[src/rtl/mux_scan_ctrl.sv]
// Scan sequencer for a downstream 4:1 single-bit mux: walks the select through the
// enabled channels, holds each for dwell+1 cycles and captures the mux bit per channel.
module mux_scan_ctrl #(
    parameter int unsigned DWELL_W = 4
) (
    input  logic               clk,
    input  logic               rst_n,
    input  logic               start,
    input  logic [3:0]         mask,
    input  logic [DWELL_W-1:0] dwell,
    input  logic               mux_out,
    output logic [1:0]         s,
    output logic               busy,
    output logic               done,
    output logic [3:0]         sample
);

    typedef enum logic [1:0] {
        IDLE  = 2'd0,
        DWELL = 2'd1,
        DONE  = 2'd2
    } state_t;

    state_t             state_q, state_d;
    logic [1:0]         s_q, s_d;
    logic               busy_q, busy_d;
    logic               done_q, done_d;
    logic [3:0]         sample_q, sample_d;
    logic [3:0]         mask_q, mask_d;
    logic [DWELL_W-1:0] dwell_q, dwell_d;
    logic [DWELL_W-1:0] cnt_q, cnt_d;
    logic [3:0]         remaining;

    // Index of the lowest set bit; callers guarantee m != 0.
    function automatic logic [1:0] low_idx(input logic [3:0] m);
        logic [1:0] idx;
        idx = 2'd0;
        for (int i = 3; i >= 0; i--) begin
            if (m[i]) idx = 2'(i);
        end
        return idx;
    endfunction

    // Enabled channels strictly above the current one, so s never wraps back.
    assign remaining = mask_q & 4'(4'b1110 << s_q);

    always_ff @(posedge clk or negedge rst_n) begin
        if (!rst_n) begin
            state_q  <= IDLE;
            s_q      <= 2'd0;
            busy_q   <= 1'b0;
            done_q   <= 1'b0;
            sample_q <= 4'd0;
            mask_q   <= 4'd0;
            dwell_q  <= '0;
            cnt_q    <= '0;
        end else begin
            state_q  <= state_d;
            s_q      <= s_d;
            busy_q   <= busy_d;
            done_q   <= done_d;
            sample_q <= sample_d;
            mask_q   <= mask_d;
            dwell_q  <= dwell_d;
            cnt_q    <= cnt_d;
        end
    end

    always_comb begin
        state_d  = state_q;
        s_d      = s_q;
        busy_d   = busy_q;
        done_d   = 1'b0;
        sample_d = sample_q;
        mask_d   = mask_q;
        dwell_d  = dwell_q;
        cnt_d    = cnt_q;

        unique case (state_q)
            IDLE: begin
                s_d    = 2'd0;
                busy_d = 1'b0;
                if (start) begin
                    sample_d = 4'd0;
                    if (mask != 4'd0) begin
                        state_d = DWELL;
                        mask_d  = mask;
                        dwell_d = dwell;
                        cnt_d   = dwell;
                        s_d     = low_idx(mask);
                        busy_d  = 1'b1;
                    end else begin
                        state_d = DONE;
                        done_d  = 1'b1;
                    end
                end
            end
            DWELL: begin
                if (cnt_q != '0) begin
                    cnt_d = cnt_q - DWELL_W'(1);
                end else begin
                    sample_d[s_q] = mux_out;
                    if (remaining != 4'd0) begin
                        s_d   = low_idx(remaining);
                        cnt_d = dwell_q;
                    end else begin
                        state_d = DONE;
                        s_d     = 2'd0;
                        busy_d  = 1'b0;
                        done_d  = 1'b1;
                    end
                end
            end
            DONE: begin
                state_d = IDLE;
            end
            default: begin
                state_d = IDLE;
                s_d     = 2'd0;
                busy_d  = 1'b0;
            end
        endcase
    end

    assign s      = s_q;
    assign busy   = busy_q;
    assign done   = done_q;
    assign sample = sample_q;

endmodule

[config.mk]
export PLATFORM = asap7
export DESIGN_NAME = mux_scan_ctrl
export DESIGN_NICKNAME = d
export VERILOG_FILES = /design/src/rtl/mux_scan_ctrl.sv
export SDC_FILE = /design/constraint.sdc
export NUM_CORES = 1
export LEC_CHECK = 0
export BUFFER_PORTS_ARGS = -buffer_cell BUFx4_ASAP7_75t_R
export CAP_MARGIN = 15
export CORE_ASPECT_RATIO = 1.75
export CORE_MARGIN = 3
export CORE_UTILIZATION = 54
export CORNER = BC
export CTS_BUF_LIST = BUFx4_ASAP7_75t_R BUFx8_ASAP7_75t_R
export DETAILED_ROUTE_END_ITERATION = 10
export PLACE_DENSITY = 0.77
export RECOVER_POWER = 100
export SLEW_MARGIN = 20
export SYNTH_ARGS = -nofsm -noshare
export SYNTH_HDL_FRONTEND = slang
export SYNTH_SLANG_ARGS = --single-unit
[constraint.sdc]
# times in ps, capacitances in fF
create_clock -name clk -period 240 [get_ports clk]
set_input_delay 48 -clock clk [delete_from_list [all_inputs] [get_ports clk]]
set_output_delay 48 -clock clk [all_outputs]
set_load 5 [all_outputs]
==> After elaboration in Yosys (flattened, before gate mapping) <==
Index checks and enable logic that the tools add are counted.
{ "totals": {"reg_bits": 22, "out_inout_bits": 8} }
{ "op_classes": {"addsub": 1, "magnitude_cmp": 2, "eq_ne": 7, "n_shift": 1, "n_mux": 39, "bitwise_logic": 2, "n_reduce_logical": 12} }
{ "op_table": {"columns": ["op", "count"], "rows": [
  ["$mux 2", 16],
  ["$mux 4", 6],
  ["$pmux 4 s2", 2],
  ["$reduce_and 3->1", 4],
  ["$reduce_bool 4->1", 3],
  ["$mux 1", 9],
  ["$ne 2x2->1 const B", 4],
  ["$pmux 2 s3", 1],
  ["$and 4x4->4", 1],
  ["$bwmux 4", 1],
  ["$pmux 2 s2", 1],
  ["$reduce_and 4->1", 1],
  ["$shl 4x2->4 const A", 1],
  ["$sub 4x1->4 const B", 1],
  ["$lt 2x3->1 const B", 1],
  ["$ne 3x3->1 const B", 1],
  ["$pmux 1 s3", 1],
  ["$demux 1 s2", 1],
  ["$eq 2x1->1 const B", 1],
  ["$eq 2x2->1 const B", 1],
  ["$ge 2x1->1 const B", 1],
  ["$logic_not 2->1", 1],
  ["$pmux 1 s2", 1],
  ["$reduce_and 2->1", 1],
  ["other kinds (3)", 3]
]} }

==> Logic depth before layout (Yosys ltp) <==
Gate-level depths: netlist of run 1.
{ "logic_depth": {"ltp_word": 9, "mapped_depth": 6, "mapped_depth_nobuf": 5} }

==> Least setup slack after synthesis of run 1 <==
Ideal clock, no wire load.
{ "synth_timing": {"path_type": "register to register", "from": "register cnt_q[1]", "to": "register cnt_q[3]", "setup_time_ps": 14.7, "arrival_ps": 177.4, "slack_ps": 47.9, "path_stages_with_launch": 6, "synth_period_minus_slack_ps": 192.1, "cell_sequence": "DFFASRHQNx1 -> AND4x2 -> OR3x2 -> OA211x2 -> NOR2x2 -> AO22x2"} }
{ "synth_via": {"elab_chain_cells": 3, "elab_cells_between_ends": 6, "classes_between": "add/sub: 1; eq/ne: 1; mux: 2; reduce/logical: 2"} }
{ "synth_lines": {"columns": ["element", "line_no", "text"], "rows": [
  ["from (decl)", "31", "logic [DWELL_W-1:0] cnt_q, cnt_d;"],
  ["from (signal assigned)", "65", "cnt_q <= cnt_d;"],
  ["$sub 4x1->4 / $reduce_bool 4->1 (equally long branches)", "100, 99", null],
  ["$mux 4 / $ne 3x3->1 (equally long branches)", null, null],
  ["$pmux 4 s2 / $reduce_and 4->1 (equally long branches)", null, null]
]} }
Parallel ways exist; a longest one is shown, timed or not.
A chain may end at the register's enable or synchronous reset.

==> Worst setup path in the final report of run 1 <==
Same ends and word-level chain as after synthesis.

==> metrics.csv, run 1 <==
stage,metric,value,unit
timing,setup TNS,0,ps
timing,final hold vios,0,
synthesis,top area cells in the synthesized netlist,"DFFASRHQNx1 43%, OA21x2 8.3%, NAND2x1 6.6%, AO21x1 6.2%, INVx1 4.7%",
worst_setup_path,critical path class,flip-flop to flip-flop,
detailed_routing,1st-pass router iterations,4,
worst_setup_path,Worst path depth,5,
synthesis,post-synth cell types,26,
worst_setup_path,crit path max fanout,7,
power_and_ir_drop,Pleak,0.01111,uW
synthesis,synthesized flop and latch total,21,
die,Row Count,27,
finish,non-filler cells in the finished layout,231,
clocking,setup repair bufs after CTS,0,
die,core area,31.89,um2
synthesis,Ys Warns,1,
timing,final setup fails,0,
synthesis,"Cell Area, Synth",18.44,um2
finish,nets,190,
grt,global-route wire length before repair,655,um
detailed_routing,routed wl M3,220,um
timing,Max Clock Skew,1.964,ps
clocking,post-CTS sizing,0,
placement,Placed Area,22.66,um2
synthesis,register area share after synthesis,0.4316,
finish,Filler cells,176,
detailed_routing,Iter 0 DRT Violations,18,
timing,Peak Freq,4570,MHz
die,die height,13.73,um
worst_setup_path,crit path buf inv count,0,
placement,placed cell count,227,
clocking,Hold Buf Count CTS,0,
grt,aggregate global routing overflow,0,
flow_run,max cap viols,0,
detailed_routing,via-per-instance ratio,5.861,
worst_setup_path,critical path startpoint category,flip-flop,
worst_setup_path,cell family with most CP delay,simple AND/OR/NAND/NOR gates,
min_path,hold crit path type,input pin to async pin,
placement,Port Buffers,19,
detailed_routing,DR vias,1354,
clocking,TritonCTS clock tree,built,
grt,largest net degree at the start of global routing,22,
power_and_ir_drop,Worst VDD drop,10.05,mV
detailed_routing,M4 wire len,37,um
grt,gr usage total,0.03459,
run_status,run status,finished clean,
clocking,Worst-Skew Late Latency,39,ps
worst_setup_path,crit path cell chain,AND4x1 > OR3x1 > OA211x2 > NOR2x2 > AO22x2,
finish,ant diodes,0,
worst_setup_path,arrival time worst endpoint,246,ps
clocking,"Reg clk slew, reported paths",18,ps
timing,worst-margin pin slew,69.41,ps
detailed_routing,DR DRC count,0,
synthesis,Yosys top cell area share,0.4316,
die,Die X-Extent,10.42,um
synthesis,Synth Flop Type,DFFASRHQNx1,
worst_setup_path,R2R depth,5,
grt,vias in the first global route,1371,
clocking,CTS Sinks,21,
synthesis,"FFs w/ async S/R, synth",1.000,
clocking,number of H-tree levels,1,
timing,fin crit period,218.8,ps
timing,unrepaired setup endpoints after global routing,false,
detailed_routing,routed length per instance,1.736,um
timing,Max-Slew Margin vs Limit,0.7831,
detailed_routing,Routed WL,401,um
clocking,CTS Buf Count,3,
detailed_routing,DRT antenna net count,0,
clocking,Root Driver,BUFx4,
synthesis,post-synth top area cell,DFFASRHQNx1,
die,die area,143.0,um2
finish,Finished Cell Area,22.96,um2
detailed_routing,routed length on M2,116,um
synthesis,Syn Area/Cell,0.1356,um2
worst_setup_path,Critical Path RT,267,ps
finish,Syn-to-layout area delta,24.50,%
worst_setup_path,crit path capture type,flip-flop,
timing,period utilisation layout,0.9118,
placement,post-detail-place hpwl,328.7,um
clocking,Clock Path Buffers,2,
worst_setup_path,"slowest stage delay, CP",58,ps
worst_setup_path,CP max-delay cell,DFFASRHQNx1,
timing,fin. max-slew vios,0,
die,Initial Util,0.5784,
finish,share of post-route cells with drive strength above 1,0.3220,
synthesis,Post-Syn Instances,136,
placement,GP Congestion,0.5263,
power_and_ir_drop,PwrDens,38590,nW/um2
die,# IOs,20,
-- layout make-up --
type	instances	area [um2]	area share
multi-input combinational	89	9.098	0.3962
tap	54	1.575	0.06857
clock buffer	3	0.3062	0.01333
tie	21	0.9185	0.04000
timing repair buffer	22	2.172	0.09460
sequential	21	7.961	0.3467
clock inverter	1	0.05832	0.002540
inverter	20	0.8748	0.03810
-- metal layers --
| layer | global-route usage | vias up | part of all wire |
|---|---|---|---|
| M7 | 0 | - | 0 |
| M6 | 0 | 0 | 0 |
| M5 | 0.01721 | 0 | 0.067 |
| M4 | 0.01669 | 19 | 0.092 |
| M3 | 0.07505 | 57 | 0.55 |
| M2 | 0.05849 | 745 | 0.29 |
| M1 | - | 533 | - |
-- power breakdown --
part           internal (uW)  leakage, uW  switching, uW
Combinational            268      0.00844            266
Sequential               216      0.00240           62.9
Clock                   31.5     0.000261           41.5
-- worst paths after layout --
| kind | startpoint | endpoint | slack, ps |
|---|---|---|---|
| max in group asynchronous | rst_n | sample[3] | 210 |
| max reg2reg | cnt_q[1] | cnt_q[3] | 21 |
| min in group clk | dwell[0] | dwell_q[0] | 26 |
| min | rst_n | dwell_q[2] | 16 |
| min reg2reg | busy | busy | 40 |
| max | cnt_q[1] | cnt_q[3] | 21 |
-- flip-flops by register name, indices dropped and copies added (netlist names) --
register / flops
cnt_q: 4
dwell_q: 4
sample: 4
mask_q: 3
s: 2
state_q: 2
busy: 1
done: 1
-- worst register-to-register path: cells and delay by family, from the launching register on --
family / cells / stage delay, ps
simple gates: 3 / 87
flops: 1 / 58
compound gates: 2 / 62
-- synthesized netlist by cell type, types with 2 or more instances --
master,n
DFFASRHQNx1,21
INVx1,20
OA21x2,15
NAND2x1,14
AO21x1,13
AO32x1,7
NOR2x1,6
AND2x2,5
AOI21x1,5
AND3x1,4
BUFx2,4
AND4x2,3
OA211x2,3
OAI21x1,3
OA222x2,2
-- per-stage QoR --
stage | hold WS (ps) | total power (uW) | setup WS, ps | util
floorplan | 31.10 | 727.9 | 47.95 | -
global placement | 39.35 | 812.5 | 40.53 | 0.7106
detailed placement | 39.62 | 820.7 | 36.06 | 0.7106
CTS | 13.10 | 891.7 | 26.81 | 0.7220
global route | 16.64 | 918.8 | 15.89 | 0.7202
finish | 15.89 | 886.1 | 21.18 | 0.7202
-- cell usage in the layout (no fill, tap or decap), types with 2 or more instances in the layout --
cell type    instances
AOI21x1              5
NOR2x1               6
OAI21x1              3
OA211x2              3
AND2x2               5
OR3x1                2
AND3x1               4
DFFASRHQNx1         21
BUFx3                3
AO21x1              13
TIEHIx1             21
BUFx4               21
INVx1               20
AO32x1               7
OA21x2              15
OA222x2              2
NAND2x1             14
AND4x2               2
-- logic make-up (layout without fill, tap and decap cells) --
group                     Yosys count  count (layout)  share of synthesized area
DFF                                21              21                     0.4316
and+or+nand+nor                    37              37                     0.1850
buffers and inverters              25              46                    0.07115
other                               1              21                   0.002372
xor gates and xnor gates            1               1                   0.008696
AOI/OAI and AO/OA                  51              51                     0.3012
(Power assumes the default switching activity.)
==> inputs of run 2 (changes only) <==
--- a/config.mk
+++ b/config.mk
@@ -5,7 +5,6 @@
 export SDC_FILE = /design/constraint.sdc
 export NUM_CORES = 1
 export LEC_CHECK = 0
-export BUFFER_PORTS_ARGS = -buffer_cell BUFx4_ASAP7_75t_R
 export CAP_MARGIN = 15
 export CORE_ASPECT_RATIO = 1.75
 export CORE_MARGIN = 3
@@ -13,7 +12,8 @@
 export CORNER = BC
 export CTS_BUF_LIST = BUFx4_ASAP7_75t_R BUFx8_ASAP7_75t_R
 export DETAILED_ROUTE_END_ITERATION = 10
-export PLACE_DENSITY = 0.77
+export DONT_BUFFER_PORTS = 1
+export PLACE_DENSITY = 0.72
 export RECOVER_POWER = 100
 export SLEW_MARGIN = 20
 export SYNTH_ARGS = -nofsm -noshare
==> run 2 against run 1 <==
First-iteration DRC count grew 83%. Sequential power shrank 1%. Sequential share of layout area grew 2.8 points. Via count shrank 4.7%. Final area shrank 7.5%. Clock power grew 8.1%. Critical path type unchanged. Critical endpoint unchanged.
==> metrics.csv, run 2 (synthesis results as in run 1) <==
stage,metric,value,unit
run_status,run status,finished clean,
finish,most frequent cells in the layout,"21 x DFFASRHQNx1, 21 x TIEHIx1, 20 x INVx1, 15 x OA21x2, 14 x NAND2x1",
finish,nets,173,
finish,Syn-to-layout area delta,15.18,%
finish,Reg area,7.961,um2
clocking,Worst-Skew Late Latency,39,ps
die,Die X-Extent,10.42,um
worst_setup_path,crit path capture type,flip-flop,
die,Initial Util,0.5784,
worst_setup_path,critical path class,flip-flop to flip-flop,
timing,setup TNS,0,ps
timing,period utilisation layout,0.9088,
flow_run,max cap viols,0,
detailed_routing,1st-pass router iterations,4,
finish,ant diodes,0,
detailed_routing,routed wl M3,217,um
detailed_routing,DR vias,1290,
worst_setup_path,arrival time worst endpoint,244,ps
timing,Peak Freq,4585,MHz
timing,fin. max-slew vios,0,
power_and_ir_drop,total power,848.2,uW
grt,gr usage total,0.03285,
finish,multi-input logic area,9.098,um2
finish,non-filler cells in the finished layout,214,
timing,worst-margin pin slew,72.99,ps
grt,aggregate global routing overflow,0,
worst_setup_path,Critical Path RT,266,ps
placement,Port Buffers,0,
grt,global-route wire length before repair,618,um
clocking,CTS Sinks,21,
detailed_routing,via-per-instance ratio,6.028,
placement,GP Congestion,0.5272,
die,die height,13.73,um
timing,Max Clock Skew,2.113,ps
timing,Final WS setup,21.88,ps
finish,Filler cells,193,
timing,final hold vios,0,
power_and_ir_drop,Pleak,0.009771,uW
clocking,Hold Buf Count CTS,1,
detailed_routing,routed length on M2,102,um
worst_setup_path,critical path startpoint category,flip-flop,
grt,largest net degree at the start of global routing,22,
timing,final setup fails,0,
clocking,TritonCTS clock tree,built,
die,core area,31.89,um2
detailed_routing,DR DRC count,0,
clocking,Clock Path Buffers,2,
clocking,Root Driver,BUFx4,
timing,Max-Slew Margin vs Limit,0.7719,
min_path,hold crit path type,input pin to flip-flop,
clocking,post-CTS sizing,0,
die,Row Count,27,
clocking,number of H-tree levels,1,
clocking,"Reg clk slew, reported paths",17,ps
clocking,CTS Buf Count,3,
timing,unrepaired setup endpoints after global routing,false,
finish,"Core Util, Final",0.6662,
placement,placed cell count,209,
finish,share of post-route cells with drive strength above 1,0.2500,
worst_setup_path,crit path max fanout,7,
placement,post-detail-place hpwl,322.9,um
die,# IOs,20,
detailed_routing,M4 wire len,43,um
die,die area,143.0,um2
detailed_routing,Iter 0 DRT Violations,33,
detailed_routing,routed length per instance,1.813,um
timing,fin crit period,218.1,ps
power_and_ir_drop,Worst VDD drop,11.00,mV
detailed_routing,DRT antenna net count,0,
detailed_routing,Routed WL,388,um
grt,vias in the first global route,1302,
placement,Placement Setup Slack,36.21,ps
clocking,setup repair bufs after CTS,0,
power_and_ir_drop,PwrDens,39930,nW/um2
-- run 2: changes by cell type in the layout (fill, tap and decap cells not counted) --
cell / before / now
BUFx4: 21 / 4
BUFx2: 1 / 2
INVx2: 1 / 0
-- run 2: final timing paths --
kind	slack, ps	start	end	depth (start not counted)
min	8	dwell[2]	dwell_q[2]	1
min in group asynchronous	14	rst_n	dwell_q[2]	1
min reg2reg	41	busy	busy	1
max	22	cnt_q[1]	cnt_q[3]	5
max in group asynchronous	207	rst_n	cnt_q[2]	1
max reg2reg	22	cnt_q[1]	cnt_q[3]	5
-- run 2: metal layers --
| layer | track usage | up-vias | part of all wire |
|---|---|---|---|
| M7 | 0 | - | 0 |
| M3 | 0.07791 | 67 | 0.56 |
| M1 | - | 499 | - |
| M4 | 0.01781 | 17 | 0.11 |
| M6 | 0 | 0 | 0 |
| M2 | 0.04655 | 707 | 0.26 |
| M5 | 0.01584 | 0 | 0.067 |
-- run 2: worst max-delay path, cell delays in order, from the launching register on --
cell         delay [ps]
DFFASRHQNx1          58
AND4x1               32
OR3x1                36
OA211x2              42
NOR2x2               15
AO22x2               19
-- run 2: stage by stage --
stage	instance area [um2]	hold WS, ps
finish	21.24	8.465
global placement	20.81	31.89
global route	21.24	8.136
floorplan	19.32	31.10
CTS	21.29	8.537
detailed placement	20.81	31.96
-- run 2: area by class of cell --
type | count | share of cell area
Clock buffer | 4 | 0.01922
Inverter | 20 | 0.04118
Multi-Input combinational cell | 89 | 0.4283
Timing Repair Buffer | 5 | 0.01922
Tie cell | 21 | 0.04324
Sequential cell | 21 | 0.3747
Tap cell | 54 | 0.07412
-- run 2: power breakdown --
group | internal [uW] | total, uW | switching, uW
clock | 39.9 | 78.9 | 39.0
combinational | 232 | 494 | 262
sequential | 217 | 275 | 58.4
total | 488 | 848 | 360
==> inputs of run 3 (changes only) <==
==> constraint.sdc (replaced) <==
# times in ps, capacitances in fF
create_clock -name clk -period 280 [get_ports clk]
set_input_delay 56 -clock clk [delete_from_list [all_inputs] [get_ports clk]]
set_output_delay 56 -clock clk [all_outputs]
set_load 5 [all_outputs]
==> run 3 against run 2 <==
First-iteration DRC count rose by 39%. Hold slack improved by 8.0 ps. Worst setup slack improved by 31 ps. Largest cell class unchanged.
==> metrics.csv, run 3 (synthesis results as in run 1) <==
stage,metric,value,unit
run_status,run status,finished clean,
placement,Port Buffers,0,
worst_setup_path,FF-to-FF End,cnt_q[3],
power_and_ir_drop,Reg power frac,0.353,
min_path,Worst Hold Endpoint,dwell_q[0],
min_path,Hold Startpoint,dwell[0],
timing,setup TNS,0,ps
finish,ant diodes,0,
placement,post-detail-place hpwl,312.4,um
detailed_routing,DRT antenna net count,0,
worst_setup_path,R2R depth,5,
detailed_routing,routed length per instance,1.791,um
clocking,TritonCTS clock tree,built,
worst_setup_path,FF-to-FF setup slack,53,ps
die,Initial Util,0.5784,
die,# IOs,20,
grt,gr usage total,0.03176,
timing,fin. max-slew vios,0,
timing,Peak Freq,4404,MHz
min_path,hold crit path type,input pin to flip-flop,
timing,period utilisation layout,0.8110,
min_path,hold path depth,1,
clocking,"Reg clk slew, reported paths",17,ps
clocking,post-CTS sizing,0,
worst_setup_path,arrival time worst endpoint,253,ps
finish,Syn-to-layout area delta,13.44,%
finish,most frequent cells in the layout,"21 x DFFASRHQNx1, 21 x TIEHIx1, 20 x INVx1, 15 x OA21x2, 14 x NAND2x1",
clocking,CTS Sinks,21,
detailed_routing,routed length on M2,103,um
power_and_ir_drop,PwrDens,34150,nW/um2
detailed_routing,DR DRC count,0,
detailed_routing,Iter 0 DRT Violations,46,
timing,fin crit period,227.1,ps
timing,Max-Slew Margin vs Limit,0.7582,
clocking,CTS Buf Count,3,
placement,GP Congestion,0.5240,
finish,Finished Cell Area,20.92,um2
detailed_routing,via-per-instance ratio,6.265,
worst_setup_path,Critical Path RT,306,ps
power_and_ir_drop,internal power,410.5,uW
die,Die X-Extent,10.42,um
worst_setup_path,crit path max fanout,7,
clocking,Root Driver,BUFx4,
detailed_routing,DR vias,1322,
timing,final hold vios,0,
worst_setup_path,crit path capture type,flip-flop,
detailed_routing,routed wl M3,207,um
clocking,number of H-tree levels,1,
timing,WHS,16.42,ps
timing,Max Clock Skew,1.876,ps
timing,worst-margin pin slew,77.36,ps
power_and_ir_drop,Clock power frac,0.095,
die,die height,13.73,um
power_and_ir_drop,NetSw,304.0,uW
finish,nets,170,
timing,unrepaired setup endpoints after global routing,false,
power_and_ir_drop,Pleak,0.009420,uW
detailed_routing,1st-pass router iterations,2,
clocking,Clock Path Buffers,2,
timing,final setup fails,0,
clocking,Worst-Skew Late Latency,39,ps
grt,global-route wire length before repair,606,um
power_and_ir_drop,Worst VDD drop,9.017,mV
worst_setup_path,critical path class,flip-flop to flip-flop,
die,die area,143.0,um2
detailed_routing,M4 wire len,39,um
grt,aggregate global routing overflow,0,
grt,largest net degree at the start of global routing,22,
detailed_routing,Routed WL,378,um
power_and_ir_drop,Net Sw Frac,0.4255,
worst_setup_path,critical path startpoint category,flip-flop,
finish,Filler cells,186,
power_and_ir_drop,Gate power share,0.552,
worst_setup_path,Critical path origin,cnt_q[0],
worst_setup_path,Crit Reg-Reg Startpoint,cnt_q[0],
die,core area,31.89,um2
placement,Placed Area,20.54,um2
finish,share of post-route cells with drive strength above 1,0.2293,
flow_run,max cap viols,0,
grt,vias in the first global route,1287,
die,Row Count,27,
## run 3: cell types whose count changed in the layout (fill, tap and decap cells not counted)
| cell | delta |
|---|---|
| BUFx3 | -3 |
| NOR2x1 | +1 |
| NOR2x2 | -1 |
## run 3: routing by layer
layer  track usage  vias to the layer above  part of all wire
M1               -                      493                 -
M2         0.05203                      735              0.27
M3         0.06953                       76              0.55
M4         0.01669                       18              0.10
M5         0.01557                        0             0.071
M6               0                        0                 0
M7               0                        -                 0
## run 3: area by class of cell
type	count	area, um2	area share
clock buffers	4	0.4082	0.01951
well taps	54	1.575	0.07526
tie cells	21	0.9185	0.04390
flip-flops and latches	21	7.961	0.3805
inverters	20	0.8748	0.04181
repair buffers	2	0.1458	0.006969
multi-input cells	89	9.040	0.4321
## run 3: worst max-delay path: stages (launching register included)
cell and delay, ps:
DFFASRHQNx1 61, AND4x1 31, OR3x1 37, OA211x2 41, NOR2x1 21, AO22x2 20
## run 3: power groups by stage
| stage | clock [uW] | sequential (uW) | combinational [uW] |
|---|---|---|---|
| final | 68.0 | 252 | 394 |
| after global routing | 71.9 | 256 | 413 |
| after CTS | 68.0 | 253 | 401 |
| after detailed placement | 0 | 256 | 398 |
| after global placement | 0 | 254 | 396 |
| after floorplan | 0 | 231 | 393 |
## run 3: stage by stage
| stage | setup WS [ps] | power [uW] | cells | utilization |
|---|---|---|---|---|
| global placement | 78.72 | 650.0 | 206 | 0.6443 |
| detailed placement | 74.93 | 653.8 | 206 | 0.6443 |
| CTS | 71.03 | 721.7 | 211 | 0.6594 |
| floorplan | 87.95 | 623.9 | 156 | - |
| finish | 52.92 | 714.5 | 211 | 0.6562 |
| global route | 50.04 | 740.6 | 211 | 0.6562 |
## run 3: worst max path at each step
stage / to / slack (ps) / cells past startpoint
detailed placement: cnt_q[3] / 75 / 5
floorplan: cnt_q[3] / 88 / 5
global placement: cnt_q[3] / 79 / 5
finish: cnt_q[3] / 53 / 5
CTS: s[1] / 71 / 2
global route: cnt_q[3] / 50 / 5
## run 3: what timing repair did
| action | CTS | global route |
|---|---|---|
| setup buffers | 0 | 0 |
| hold endpoints to repair | 21 | 0 |
| hold buffers | 1 | 0 |
